`src/rtl/uart_pkg.sv`:
```
// Shared types and constants for the 8-bit UART: frame geometry and the
// TX/RX state encodings used by uart_tx and uart_modport.
package uart_pkg;

   localparam int DATA_W     = 8;
   localparam int FRAME_BITS = 10;

   // Index of the last data bit in a frame (D7), sized to the 4-bit bit index.
   localparam logic [3:0] LAST_BIT = 4'(DATA_W - 1);

   // Both enums share a package scope, so literals carry a direction prefix.
   typedef enum logic [1:0] {
      TX_IDLE  = 2'd0,
      TX_START = 2'd1,
      TX_DATA  = 2'd2,
      TX_STOP  = 2'd3
   } tx_state_t;

   typedef enum logic [1:0] {
      RX_IDLE = 2'd0,
      RX_DATA = 2'd1,
      RX_STOP = 2'd2
   } rx_state_t;

endpackage

```
`src/rtl/uart_tx.sv`:
```
// UART transmitter: accepts a byte on a valid/ready handshake and shifts out
// start, D0..D7 (LSB first) and stop, each held for CLKS_PER_BIT cycles.
module uart_tx
   import uart_pkg::*;
#(
   parameter int CLKS_PER_BIT = 16
) (
   input  logic              clock,
   input  logic              nreset,
   input  logic              valid_tx_in,
   input  logic [DATA_W-1:0] data_tx_in,
   output logic              ready_tx_out,
   output logic              sdata_tx_out
);

   localparam int               CNT_W    = $clog2(CLKS_PER_BIT + 1);
   localparam logic [CNT_W-1:0] CNT_LAST = CNT_W'(CLKS_PER_BIT - 1);

   tx_state_t         state;
   logic [CNT_W-1:0]  cnt;
   logic [3:0]        bit_idx;
   logic [DATA_W-1:0] shift;
   logic              bit_done;

   assign bit_done = (cnt == CNT_LAST);

   // Line and ready are registered and updated on the same edge as the state,
   // so each bit slot starts exactly at the edge that enters it.
   always_ff @(posedge clock) begin
      if (nreset) begin
         state        <= TX_IDLE;
         cnt          <= '0;
         bit_idx      <= '0;
         ready_tx_out <= 1'b1;
         sdata_tx_out <= 1'b1;
      end else begin
         case (state)
            TX_IDLE: begin
               if (valid_tx_in && ready_tx_out) begin
                  shift        <= data_tx_in;
                  cnt          <= '0;
                  ready_tx_out <= 1'b0;
                  sdata_tx_out <= 1'b0;
                  state        <= TX_START;
               end
            end

            TX_START: begin
               if (bit_done) begin
                  cnt          <= '0;
                  bit_idx      <= '0;
                  sdata_tx_out <= shift[0];
                  state        <= TX_DATA;
               end else begin
                  cnt <= cnt + CNT_W'(1);
               end
            end

            TX_DATA: begin
               if (bit_done) begin
                  cnt <= '0;
                  if (bit_idx == LAST_BIT) begin
                     sdata_tx_out <= 1'b1;
                     state        <= TX_STOP;
                  end else begin
                     bit_idx      <= bit_idx + 4'd1;
                     shift        <= shift >> 1;
                     sdata_tx_out <= shift[1];
                  end
               end else begin
                  cnt <= cnt + CNT_W'(1);
               end
            end

            TX_STOP: begin
               if (bit_done) begin
                  cnt          <= '0;
                  ready_tx_out <= 1'b1;
                  sdata_tx_out <= 1'b1;
                  state        <= TX_IDLE;
               end else begin
                  cnt <= cnt + CNT_W'(1);
               end
            end

            default: begin
               ready_tx_out <= 1'b1;
               sdata_tx_out <= 1'b1;
               state        <= TX_IDLE;
            end
         endcase
      end
   end

endmodule

```
`src/rtl/uart_modport.sv`:
```
// Full-duplex 8-bit UART: instantiates the transmitter and implements the
// strobe-driven receiver inline. TX and RX share only clock and reset.
module uart_modport
   import uart_pkg::*;
#(
   parameter int CLKS_PER_BIT = 16
) (
   input  logic              clock,
   input  logic              nreset,
   input  logic              valid_tx_in,
   input  logic [DATA_W-1:0] data_tx_in,
   output logic              ready_tx_out,
   output logic              sdata_tx_out,
   input  logic              sdata_rx_in,
   input  logic              valid_rx_in,
   output logic [DATA_W-1:0] data_rx_out,
   output logic              ready_rx_out
);

   uart_tx #(
      .CLKS_PER_BIT (CLKS_PER_BIT)
   ) u_tx (
      .clock        (clock),
      .nreset       (nreset),
      .valid_tx_in  (valid_tx_in),
      .data_tx_in   (data_tx_in),
      .ready_tx_out (ready_tx_out),
      .sdata_tx_out (sdata_tx_out)
   );

   rx_state_t         rx_state;
   logic [3:0]        rx_bit_idx;
   logic [DATA_W-1:0] rx_shift;

   // The receiver moves only on strobed samples; a bad stop bit drops the byte
   // and returns to idle without treating that 0 as a new start bit.
   always_ff @(posedge clock) begin
      if (nreset) begin
         rx_state     <= RX_IDLE;
         rx_bit_idx   <= '0;
         data_rx_out  <= '0;
         ready_rx_out <= 1'b0;
      end else begin
         ready_rx_out <= 1'b0;
         if (valid_rx_in) begin
            case (rx_state)
               RX_IDLE: begin
                  if (!sdata_rx_in) begin
                     rx_bit_idx <= '0;
                     rx_state   <= RX_DATA;
                  end
               end

               RX_DATA: begin
                  rx_shift <= {sdata_rx_in, rx_shift[DATA_W-1:1]};
                  if (rx_bit_idx == LAST_BIT) begin
                     rx_state <= RX_STOP;
                  end else begin
                     rx_bit_idx <= rx_bit_idx + 4'd1;
                  end
               end

               RX_STOP: begin
                  if (sdata_rx_in) begin
                     data_rx_out  <= rx_shift;
                     ready_rx_out <= 1'b1;
                  end
                  rx_state <= RX_IDLE;
               end

               default: rx_state <= RX_IDLE;
            endcase
         end
      end
   end

endmodule

```
`config.mk`:
```
export PLATFORM = asap7
export DESIGN_NAME = uart_modport
export DESIGN_NICKNAME = d
export VERILOG_FILES = /design/src/rtl/uart_pkg.sv /design/src/rtl/uart_tx.sv /design/src/rtl/uart_modport.sv
export SDC_FILE = /design/constraint.sdc
export NUM_CORES = 1
export LEC_CHECK = 0
export BUFFER_PORTS_ARGS = -buffer_cell BUFx2_ASAP7_75t_R
export CORE_MARGIN = 1
export CORE_UTILIZATION = 50
export CORNER = TC
export CTS_CLUSTER_DIAMETER = 25
export DETAILED_ROUTE_END_ITERATION = 8
export PLACE_DENSITY = 0.68
export SKIP_CTS_REPAIR_TIMING = 1
export SYNTH_ARGS = -nofsm -noshare
export SYNTH_HDL_FRONTEND = slang
export SYNTH_SLANG_ARGS = --single-unit
```
`constraint.sdc`:
```
# times in ps, capacitances in fF
create_clock -name clock -period 410 [get_ports clock]
set_clock_uncertainty 10 [all_clocks]
set_input_delay 123 -clock clock [delete_from_list [all_inputs] [get_ports clock]]
set_output_delay 123 -clock clock [all_outputs]
set_load 0.5 [all_outputs]
```
* Yosys cells after proc, flatten, opt, wreduce, memory -nomap -nowiden
Index checks and enable logic that the tools add are counted.
Widths: inputs -> output; s select.
** Cells by class
- Add/subtract/negate cells :: 3
- Equal/unequal tests :: 17
- Mux-type cells :: 31
- Bitwise gates (word level) :: 3
- Reductions and logical operators :: 18
** Operator list (number)
- $mux 8 :: 3
- $mux 4 :: 5
- $pmux 4 s2 :: 2
- $pmux 8 s2 :: 1
- $mux 2 :: 7
- $reduce_and 3->1 :: 4
- $reduce_and 4->1 :: 3
- $mux 5 :: 2
- $ne 2x1->1 const B :: 5
- $pmux 5 s2 :: 1
- $reduce_and 5->1 :: 2
- $add 4x1->4 const B :: 2
- $eq 4x3->1 const B :: 2
- $ne 2x2->1 const B :: 4
- $pmux 2 s4 :: 1
- $reduce_bool 2->1 :: 4
- $eq 2x2->1 const B :: 3
- $mux 1 :: 6
- $reduce_or 3->1 :: 2
- $add 5x1->5 const B :: 1
- $eq 5x4->1 const B :: 1
- $eq 2x1->1 const B :: 2
- $logic_not 2->1 :: 2
- $pmux 1 s4 :: 1
- 4 further kinds :: 6
** Storage, ports and cells
- Register bits :: 44
- Input bits :: 13
- Output and inout bits :: 11
- Word-level logic and storage cells :: 83

* Logic depth before layout (Yosys ltp)
Gate-level depths: netlist of the first run.
- Depth in word-level cells :: 4
- Depth in mapped cells :: 6
- Depth with buffers taken out :: 5

* Hierarchy
From an unflattened synthesis of the first run, not the netlist that was laid out.
** Second synthesis, totals
- Cells, all modules :: 229
- Area total of the unflattened synthesis :: 30.341 µm²
** Modules (own cells, without submodules)
- uart_tx :: times used 1, cells an instance 126, area an instance 16.053 µm², sequential area each 6.124 µm²
- uart_modport :: times used 1, cells an instance 103, area an instance 14.288 µm², sequential area each 6.707 µm²

* Worst setup path before layout of the first run
OpenSTA, ideal clock, no wires.
- Path kind :: input port to flip-flop
- From :: input port valid_tx_in
- To :: register u_tx.shift[7]
- Library setup time :: 20.5 ps
- Data arrival time :: 253.1 ps
- Data required time :: 379.5 ps
- Setup slack :: 126.4 ps
- Stages :: 5
- Buffers on the path :: 1
- Cell sequence :: AO21x2 AND3x1 BUFx3 NAND2x2 AO32x1
** On the way
- Cells in the longest elaborated chain, start to end :: 3
** RTL lines
- start, declared :: RTL line uart_modport.sv:10 : input logic valid_tx_in,
- $logic_and 1x1->1 :: RTL line uart_tx.sv:39 : if (valid_tx_in && ready_tx_out) begin
- $ne 2x1->1 (no source line)
- $reduce_and 5->1 (no source line)
- end signal, assigned :: RTL line uart_tx.sv:40 : shift <= data_tx_in;
- end signal, assigned :: RTL line uart_tx.sv:67 : shift <= shift >> 1;
- end, declared :: RTL line uart_tx.sv:22 : logic [DATA_W-1:0] shift;
Every way passes these cells.
A chain may end at the register's enable or synchronous reset.

* Worst setup path after layout of the first run
- From :: register u_tx.state[1]
- To :: register u_tx.shift[7]
** On the way
- Cells in the longest elaborated chain, start to end :: 3
- Elaborated cells on any way between the ends :: 8
- Those cells by class :: eq/ne: 4; mux: 1; reduce/logical: 3
** RTL lines
- start, declared :: RTL line uart_tx.sv:19 : tx_state_t state;
- start signal, assigned :: RTL line uart_tx.sv:31 : state <= TX_IDLE;
- start signal, assigned :: RTL line uart_tx.sv:44 : state <= TX_START;
- start signal, assigned :: RTL line uart_tx.sv:53 : state <= TX_DATA;
- $eq 2x2->1 / $logic_not 2->1 (equally long branches) :: RTL line uart_tx.sv:37 : case (state)
- $ne 2x2->1 (no source line) (tied with other cells)
- $reduce_and 5->1 (no source line)
Parallel ways exist; a longest one is shown, timed or not.

==> results of run 1 <==
==> how the worst max path moves through the flow <==
stage | end | slack [ps] | depth (start not counted)
2_1_floorplan | u_tx.shift[7]$_SDFFCE_PP0P_ | 126 | 5
3_3_place_gp | u_tx.shift[7]$_SDFFCE_PP0P_ | 88 | 5
3_5_place_dp | u_tx.shift[7]$_SDFFCE_PP0P_ | 87 | 5
4_1_cts | u_tx.shift[7]$_SDFFCE_PP0P_ | 110 | 5
5_1_grt | u_tx.shift[7]$_SDFFCE_PP0P_ | 99 | 5
6_report | u_tx.shift[7]$_SDFFCE_PP0P_ | 112 | 5
==> state kept, by name, summed over array words and instances, names as in the netlist <==
signal             cells
ready_rx_out           1
u_tx.cnt               5
u_tx.state             2
u_tx.bit_idx           4
u_tx.ready_tx_out      1
u_tx.shift             8
data_rx_out            8
rx_state               2
rx_bit_idx             4
rx_shift               8
u_tx.sdata_tx_out      1
==> final cells by class <==
class / count / area [um^2]
clock buffers: 8 / 0.627
fillers: 326 / 25.0
repair buffers: 26 / 1.94
multi-input cells: 146 / 14.6
well taps: 56 / 1.63
inverters: 30 / 1.31
flip-flops and latches: 44 / 12.8
==> cell usage after synthesis, types with 2 or more instances <==
| cell | count |
|---|---|
| AO21x1 | 17 |
| BUFx2 | 7 |
| OAI21x1 | 3 |
| OR2x2 | 5 |
| AND2x2 | 13 |
| DFFHQNx1 | 44 |
| OA21x2 | 10 |
| AND4x1 | 6 |
| NOR2x1 | 9 |
| OA211x2 | 13 |
| INVx1 | 30 |
| NAND2x2 | 2 |
| AND3x1 | 9 |
| AO21x2 | 2 |
| NAND2x1 | 20 |
| OR3x1 | 8 |
| AO22x1 | 2 |
| OR4x1 | 4 |
| AOI21x1 | 17 |
==> metal layers <==
| layer | routed length, um | up-vias | GRT usage |
|---|---|---|---|
| M2 | 186 | 1041 | 0.133 |
| M3 | 201 | 73 | 0.112 |
| M7 | 0 | - | 0 |
| M6 | 0 | 0 | 0 |
| M1 | - | 822 | - |
| M4 | 30 | 24 | 0.0266 |
| M5 | 19 | 0 | 0.0251 |
==> per-stage QoR <==
stage,worst slack [ps],std cells,area (um^2),hold slack (ps),utilization
floorplan,126,230,29.6,41.0,-
global placement,87.5,302,32.3,42.2,0.558
detailed placement,87.0,302,32.3,42.8,0.558
CTS,110,310,33.0,41.4,0.568
global route,98.5,310,33.0,42.8,0.568
finish,112,310,33.0,40.9,0.568
==> cells by family after synthesis <==
kind of cell	after synthesis	synth area share
DFF	44	0.433
AOI/OAI and AO/OA	67	0.245
and+or+nand+nor	78	0.242
buffers and inverters	40	0.0743
xor gates and xnor gates	1	0.00541
==> where the power goes <==
part           leakage [nW]  switching [mW]  internal (mW)
logic                  18.1          0.0169         0.0184
registers              9.73          0.0100          0.144
clock network         0.614          0.0387         0.0216
total                  28.5          0.0656          0.184
==> worst max-delay path: cells and delay by family, from the launching register on <==
family / cells / cell delay (ps)
flip-flops: 1 / 78
AO/OA/AOI/OAI: 2 / 82
AND/OR/NAND/NOR: 2 / 68
buffers and inverters: 1 / 45
==> results by stage, run 1 <==
Global route:
- For this run the aggregate overflow at the end of global routing stands at 0.
- The number of global-route vias before repair is 1858.
- Entering global routing, the biggest net connects 19 pins.
- The combined global-route utilization of all metal layers is 0.0604.
- The wire length of the first global-routing pass is roughly 770 um.

STA:
- The number of max-slew violations in the final report came to 0.
- Adding up every negative setup slack in the final design gives 0 ps.
- The clock period could shrink to 298 ps.
- The share of the cycle needed by the critical path after routing is 0.728.
- Timing would allow up to about 3400 MHz.
- For the pin with the worst max-slew slack, the measured transition is roughly 140 ps.
- Setup repair after global routing left no endpoint under its margin.
- The final-report hold violation count is 0.
- Setup violations remaining at the end of the flow were counted as 0.
- In this run the tightest slew margin relative to its limit is 0.558.

Layout:
- The relative area change from synthesis to final layout is 11.2%.
- The library cells used most frequently in the layout, excluding fill and tap cells, are 44 x DFFHQNx1, 30 x INVx1, 30 x BUFx2, 20 x NAND2x1.
- The count of inserted antenna diode cells is 0.
- The fraction of final layout cells with drive strength greater than 1 is 0.315.
- The library cell used most frequently in the layout, excluding fill and tap cells, is DFFHQNx1.
- The net total in the final layout is 266.

Pwr:
- Power spread over the standard cell area amounts to between 7000 and 8000 mW/mm^2.
- Summed over all cells, the static leakage comes to roughly 28 nW.
- After layout, the design draws a total of 0.250 mW.
- The worst voltage drop across the vdd grid is approximately 1.7 mV.

Die:
- The overall die area is between 90 and 100 um^2.
- Pin placement for this block handled 24 I/O pins.
- The height of the die is 9.70 um.
- The region available for standard cell placement spans approximately 58 um^2.
- The floorplan die width is around 9.7 um.
- The effective utilization at floorplan is 0.511.
- The floorplan has 28 rows.

Route:
- After detailed routing, the number of vias per cell comes to roughly 6.3.
- The count of nets left with antenna violations once routing finished came out at 0.
- The number of vias after detailed routing is about 2000.
- The first detailed-routing pass ran for 2 iterations.
- After detailed routing, the average wire length per cell comes to 1.41 um.
- Wires add up to 438 um.
- The number of DRC violations after detailed-routing iteration 0 is 24.
- For this run, design rule violations remaining after detail routing come to 0.

Worst setup path:
- For the worst setup path, the data arrival time is 330 ps.
- For this run, the slowest stage of the critical path takes approximately 80 ps.
- The most numerous cell on the critical path is NAND2x2.
- The type of the worst setup path is reg -> reg.
- The slowest stage of the critical path belongs to the cell DFFHQNx1.
- The type of destination of the critical path is a flop.
- The worst-case register-to-register setup slack is roughly 110 ps.
- The terminus of the critical flop-to-flop path is u_tx.shift[7]$_SDFFCE_PP0P_.
- For the worst setup path, the data required time is around 440 ps.
- In this run the worst path has a maximum fanout of 18.
- Walking the worst path, the cells encountered are INVx1 > NAND2x2 > AO21x2 > NAND2x2 > AO32x1.
- The reg-to-reg startpoint is u_tx.state[1]$_SDFFE_PP0P_.
- The kind of launch point of the worst setup path is a flop.
- The most critical setup path has its startpoint at u_tx.state[1]$_SDFFE_PP0P_.
- The worst register-to-register path has a depth of 5.

Synth:
- The distinct cell type count of the synthesized netlist is 28.
- The fraction of synthesized cell area taken by the top area cell type is 0.433.
- Synthesis produced a netlist with a net count of about 240.
- The synthesized cell area is slightly below 30 um^2.
- A synthesized cell averages between 0.1 and 0.15 um^2.
- The most instantiated flip-flop cell in the synthesis netlist is DFFHQNx1.
- The biggest area contributor in the post-synthesis netlist is DFFHQNx1.
- The number of synthesis warnings is 1.
- In the post-synthesis netlist, the biggest area contributors are DFFHQNx1 43%, AOI21x1 6.7%, NAND2x1 5.9%.
- For this run, the register share of the synthesized area comes to 0.433.
- In the synthesized netlist, the number of instances is 230.
- The number of register bits inferred by synthesis is between 40 and 50.
- Of all flip-flops after synthesis, the portion carrying an async set or reset was 0.

Clock tree:
- The CTS tree is built.
- At the later pin of the worst-skew pair, clock insertion delay measures between 50 and 60 ps.
- The cell chosen for the clock root is BUFx2.
- Clock-pin slew was measured on the worst setup and hold paths at approximately 37 ps.
- The CTS sink count is 44.
- The H-tree depth reported by CTS is 2.
- The clock buffer count from CTS is 5.
- The worst-case clock buffer depth is 2.

Min path:
- The worst hold path begins at u_tx.shift[2]$_DFFE_PP_.
- Along the worst hold path, the cell count comes to 1.
- The path class of the tightest hold or removal check is reg -> reg.
- For hold timing, the worst endpoint is u_tx.shift[2]$_DFFE_PP_.

Place:
- The count of input and output buffers is 23.
- The final weighted congestion of routability-driven global placement is roughly 0.51.
- After legalization and detailed placement, the total HPWL measured between 300 and 400 um.

Run:
- Across the run, the number of max-cap violations was 0.

Outcome:
- The run finished with clean final reports.
No activity file was read; power rests on OpenSTA's default activity.
==> inputs of run 2 (changes only) <==
Clock period 410 ps to 280 ps, I/O delays scaled along.
==> run 2 against run 1 <==
Non-clock buffer count rose by 13. Critical path depth did not move. Via count rose by 1.2%. Cell area rose by 4.6%. Sequential share of layout area fell by 1.7 points. Critical endpoint is now u_tx.bit_idx[2]$_SDFFE_PP0P_. Highest routed layer unchanged.
==> results by stage, run 2 (synthesized netlist as in run 1, its figures left out) <==
Outcome:
- Result of the run: completed (unchanged).

Layout:
- The design area was 34.5 um^2 (was 33.0 um^2).
- The count of non-filler cells in the finished layout came to 323 (was 310).
- The count of inserted antenna diode cells is 0 (unchanged).
- The most common library cell in the layout ignoring fill and taps is DFFHQNx1 (unchanged).
- The count of filler cells inserted in the layout was 344 (was 326).
- The fraction of final layout cells with drive strength greater than 1 is 0.348 (was 0.315).
- Commonest cells after routing, fill and taps aside: 44 x DFFHQNx1, 30 x INVx1, 29 x BUFx2, 20 x NAND2x1 (was 44 x DFFHQNx1, 30 x INVx1, 30 x BUFx2, 20 x NAND2x1).
- The net total in the final layout is 279 (was 266).
- Top flop regs: data_rx_out: 8 flops, rx_shift: 8 flops, u_tx.shift: 8 flops (unchanged).
- The relative area change from synthesis to final layout is 16.2% (was 11.2%).

Run:
- The number of maximum-capacitance constraint violations was 0 (unchanged).

Place:
- The count of input and output buffers was 23 (unchanged).
- The number of placed instances with taps included was 315 (was 302).
- The final weighted congestion of routability-driven global placement is 0.520 (was 0.514).
- The placement-stage cell area is 33.5 um^2 (was 32.3 um^2).
- The detailed placement HPWL is 342 um (was 329 um).

STA:
- The shortest period the worst path allows is 268 ps (was 298 ps).
- The final-report hold violation count is 0 (unchanged).
- The transition time at the pin with the least slew margin is 51.7 ps (was 141 ps).
- The setup total negative slack is 0 ps (unchanged).
- The number of max-slew violations in the final report is 0 (unchanged).
- The share of the cycle needed by the critical path after routing was 0.959 (was 0.728).
- The count of final setup violators is 0 (unchanged).
- The maximum achievable frequency came to 3730 MHz (was 3350 MHz).
- Setup repair after global routing missed its margin: false (unchanged).
- The worst slew margin relative to its limit is 0.838 (was 0.558).

Worst setup path:
- The dominant delay contributor by cell family on the critical path is simple AND/OR/NAND/NOR gates (was compound AO/OA/AOI/OAI gates).
- Worst path cell trace: OR3x1 > OR3x1 > OR4x1 > OR4x1 > OAI21x1 (was INVx1 > NAND2x2 > AO21x2 > NAND2x2 > AO32x1).
- The kind of launch point of the worst setup path is a flop (unchanged).
- The type of destination of the critical path is a flop (unchanged).
- The largest fanout on the critical path is 3 (was 18).
- The sum of buffers and inverters on the critical path is 0 (was 1).
- The worst path required time is 310 ps (was 442 ps).
- The type of the worst setup path is reg -> reg (unchanged).
- The reg-to-reg startpoint is u_tx.cnt[2]$_SDFFE_PP0P_ (was u_tx.state[1]$_SDFFE_PP0P_).
- The critical path arrival is 299 ps (was 330 ps).
- The cell type of the slowest stage on the worst timing path is DFFHQNx1 (unchanged).
- The highest cell delay on the worst timing path is 61 ps (was 78 ps).
- The launch point of the critical path is u_tx.cnt[2]$_SDFFE_PP0P_ (was u_tx.state[1]$_SDFFE_PP0P_).

Route:
- The routed length per instance was 1.43 um (was 1.41 um).
- The number of detailed-route iterations in the first pass is 3 (was 2).
- The number of vias after detailed routing is 1983 (was 1960).
- The final routed DRC violation total is 0 (unchanged).
- The wire length after detailed routing is 462 um (was 438 um).
- The antenna violation net count after detailed routing is 0 (unchanged).
- The mean number of vias per cell is 6.14 (was 6.32).
- The number of DRC violations after detailed-routing iteration 0 was 36 (was 24).

Min path:
- The path category of the worst min-delay check is in -> reg (was reg -> reg).
- The launch instance of the worst min-delay path is data_tx_in[7] (was u_tx.shift[2]$_DFFE_PP_).

Clock tree:
- The clock network latency to the later pin of the worst-skew pair was 55 ps (was 54 ps).
- The CTS sink count is 44 (unchanged).
- The CTS tree is built (unchanged).
- The H-tree depth reported by CTS is 2 (unchanged).
- The cell chosen for the clock root is BUFx2 (unchanged).
- The register clock-pin slew on the reported worst setup and hold paths is 41 ps (was 37 ps).
- The clock buffer count from CTS is 5 (unchanged).
- The worst-case clock buffer depth is 2 (unchanged).

Pwr:
- The power density over the cells is 11700 mW/mm^2 (was 7590 mW/mm^2).
- The leakage component of the power is 31.5 nW (was 28.5 nW).
- The worst voltage drop across the vdd grid was 2.23 mV (was 1.67 mV).

Die:
- The number of placement rows is 28 (unchanged).
- The effective utilization at floorplan was 0.511 (unchanged).
- The floorplan die width is 9.70 um (unchanged).
- The overall die area is 94.1 um^2 (unchanged).
- The standard cell core area is 58.0 um^2 (unchanged).
- The height of the die is 9.70 um (unchanged).
- The top-level port count is 24 (unchanged).

Global route:
- The wire length of the first global-routing pass is 817 um (was 767 um).
- The overflow left after global routing came to 0 (unchanged).
- The combined global-route utilization of all metal layers was 0.0643 (was 0.0604).
- The largest net degree at the start of global routing is 20 (was 19).
- The number of global-route vias before repair came to 1995 (was 1858).
[run 2: where the power goes]
group,internal (mW),switching (mW),total [mW]
clock,0.0635,0.0598,0.123
sequential,0.211,0.0142,0.226
combinational,0.0290,0.0259,0.0549
[run 2: metal layers]
layer | wire length (um) | vias to the layer above | global-route usage
M1 | - | 848 | -
M2 | 208 | 1048 | 0.148
M3 | 204 | 59 | 0.115
M4 | 23 | 28 | 0.0215
M5 | 26 | 0 | 0.0321
M6 | 0 | 0 | 0
M7 | 0 | - | 0
[run 2: through the flow]
step           hold WS [ps]  worst slack [ps]  utilization  power [mW]
2_1_floorplan          41.0              3.68            -       0.278
3_3_place_gp           42.2              19.9        0.577       0.289
3_5_place_dp           42.6              17.8        0.577       0.290
4_1_cts                32.7              11.6        0.594       0.407
5_1_grt                30.7              6.29        0.594       0.416
6_report               35.7              11.6        0.594       0.404
[run 2: worst register-to-register path, stage by stage (launching register included)]
cell and delay, ps:
DFFHQNx1 61, OR3x1 40, OR3x1 40, OR4x1 49, OR4x1 44, OAI21x1 10
[run 2: worst paths after layout]
path                                                     end  slack [ps]  cells past startpoint
worst min-delay path             u_tx.shift[7]$_SDFFCE_PP0P_          36                      2
worst min register to register       u_tx.shift[2]$_DFFE_PP_          41                      1
worst max register to register  u_tx.bit_idx[2]$_SDFFE_PP0P_          12                      5
worst max-delay path            u_tx.bit_idx[2]$_SDFFE_PP0P_          12                      5
[run 2: layout make-up]
type / count / area (um^2) / area share
inverters: 30 / 1.31 / 0.0381
multi-input cells: 146 / 14.6 / 0.424
clock buffers: 8 / 0.991 / 0.0288
well taps: 56 / 1.63 / 0.0474
flip-flops and latches: 44 / 12.8 / 0.372
repair buffers: 39 / 3.08 / 0.0893
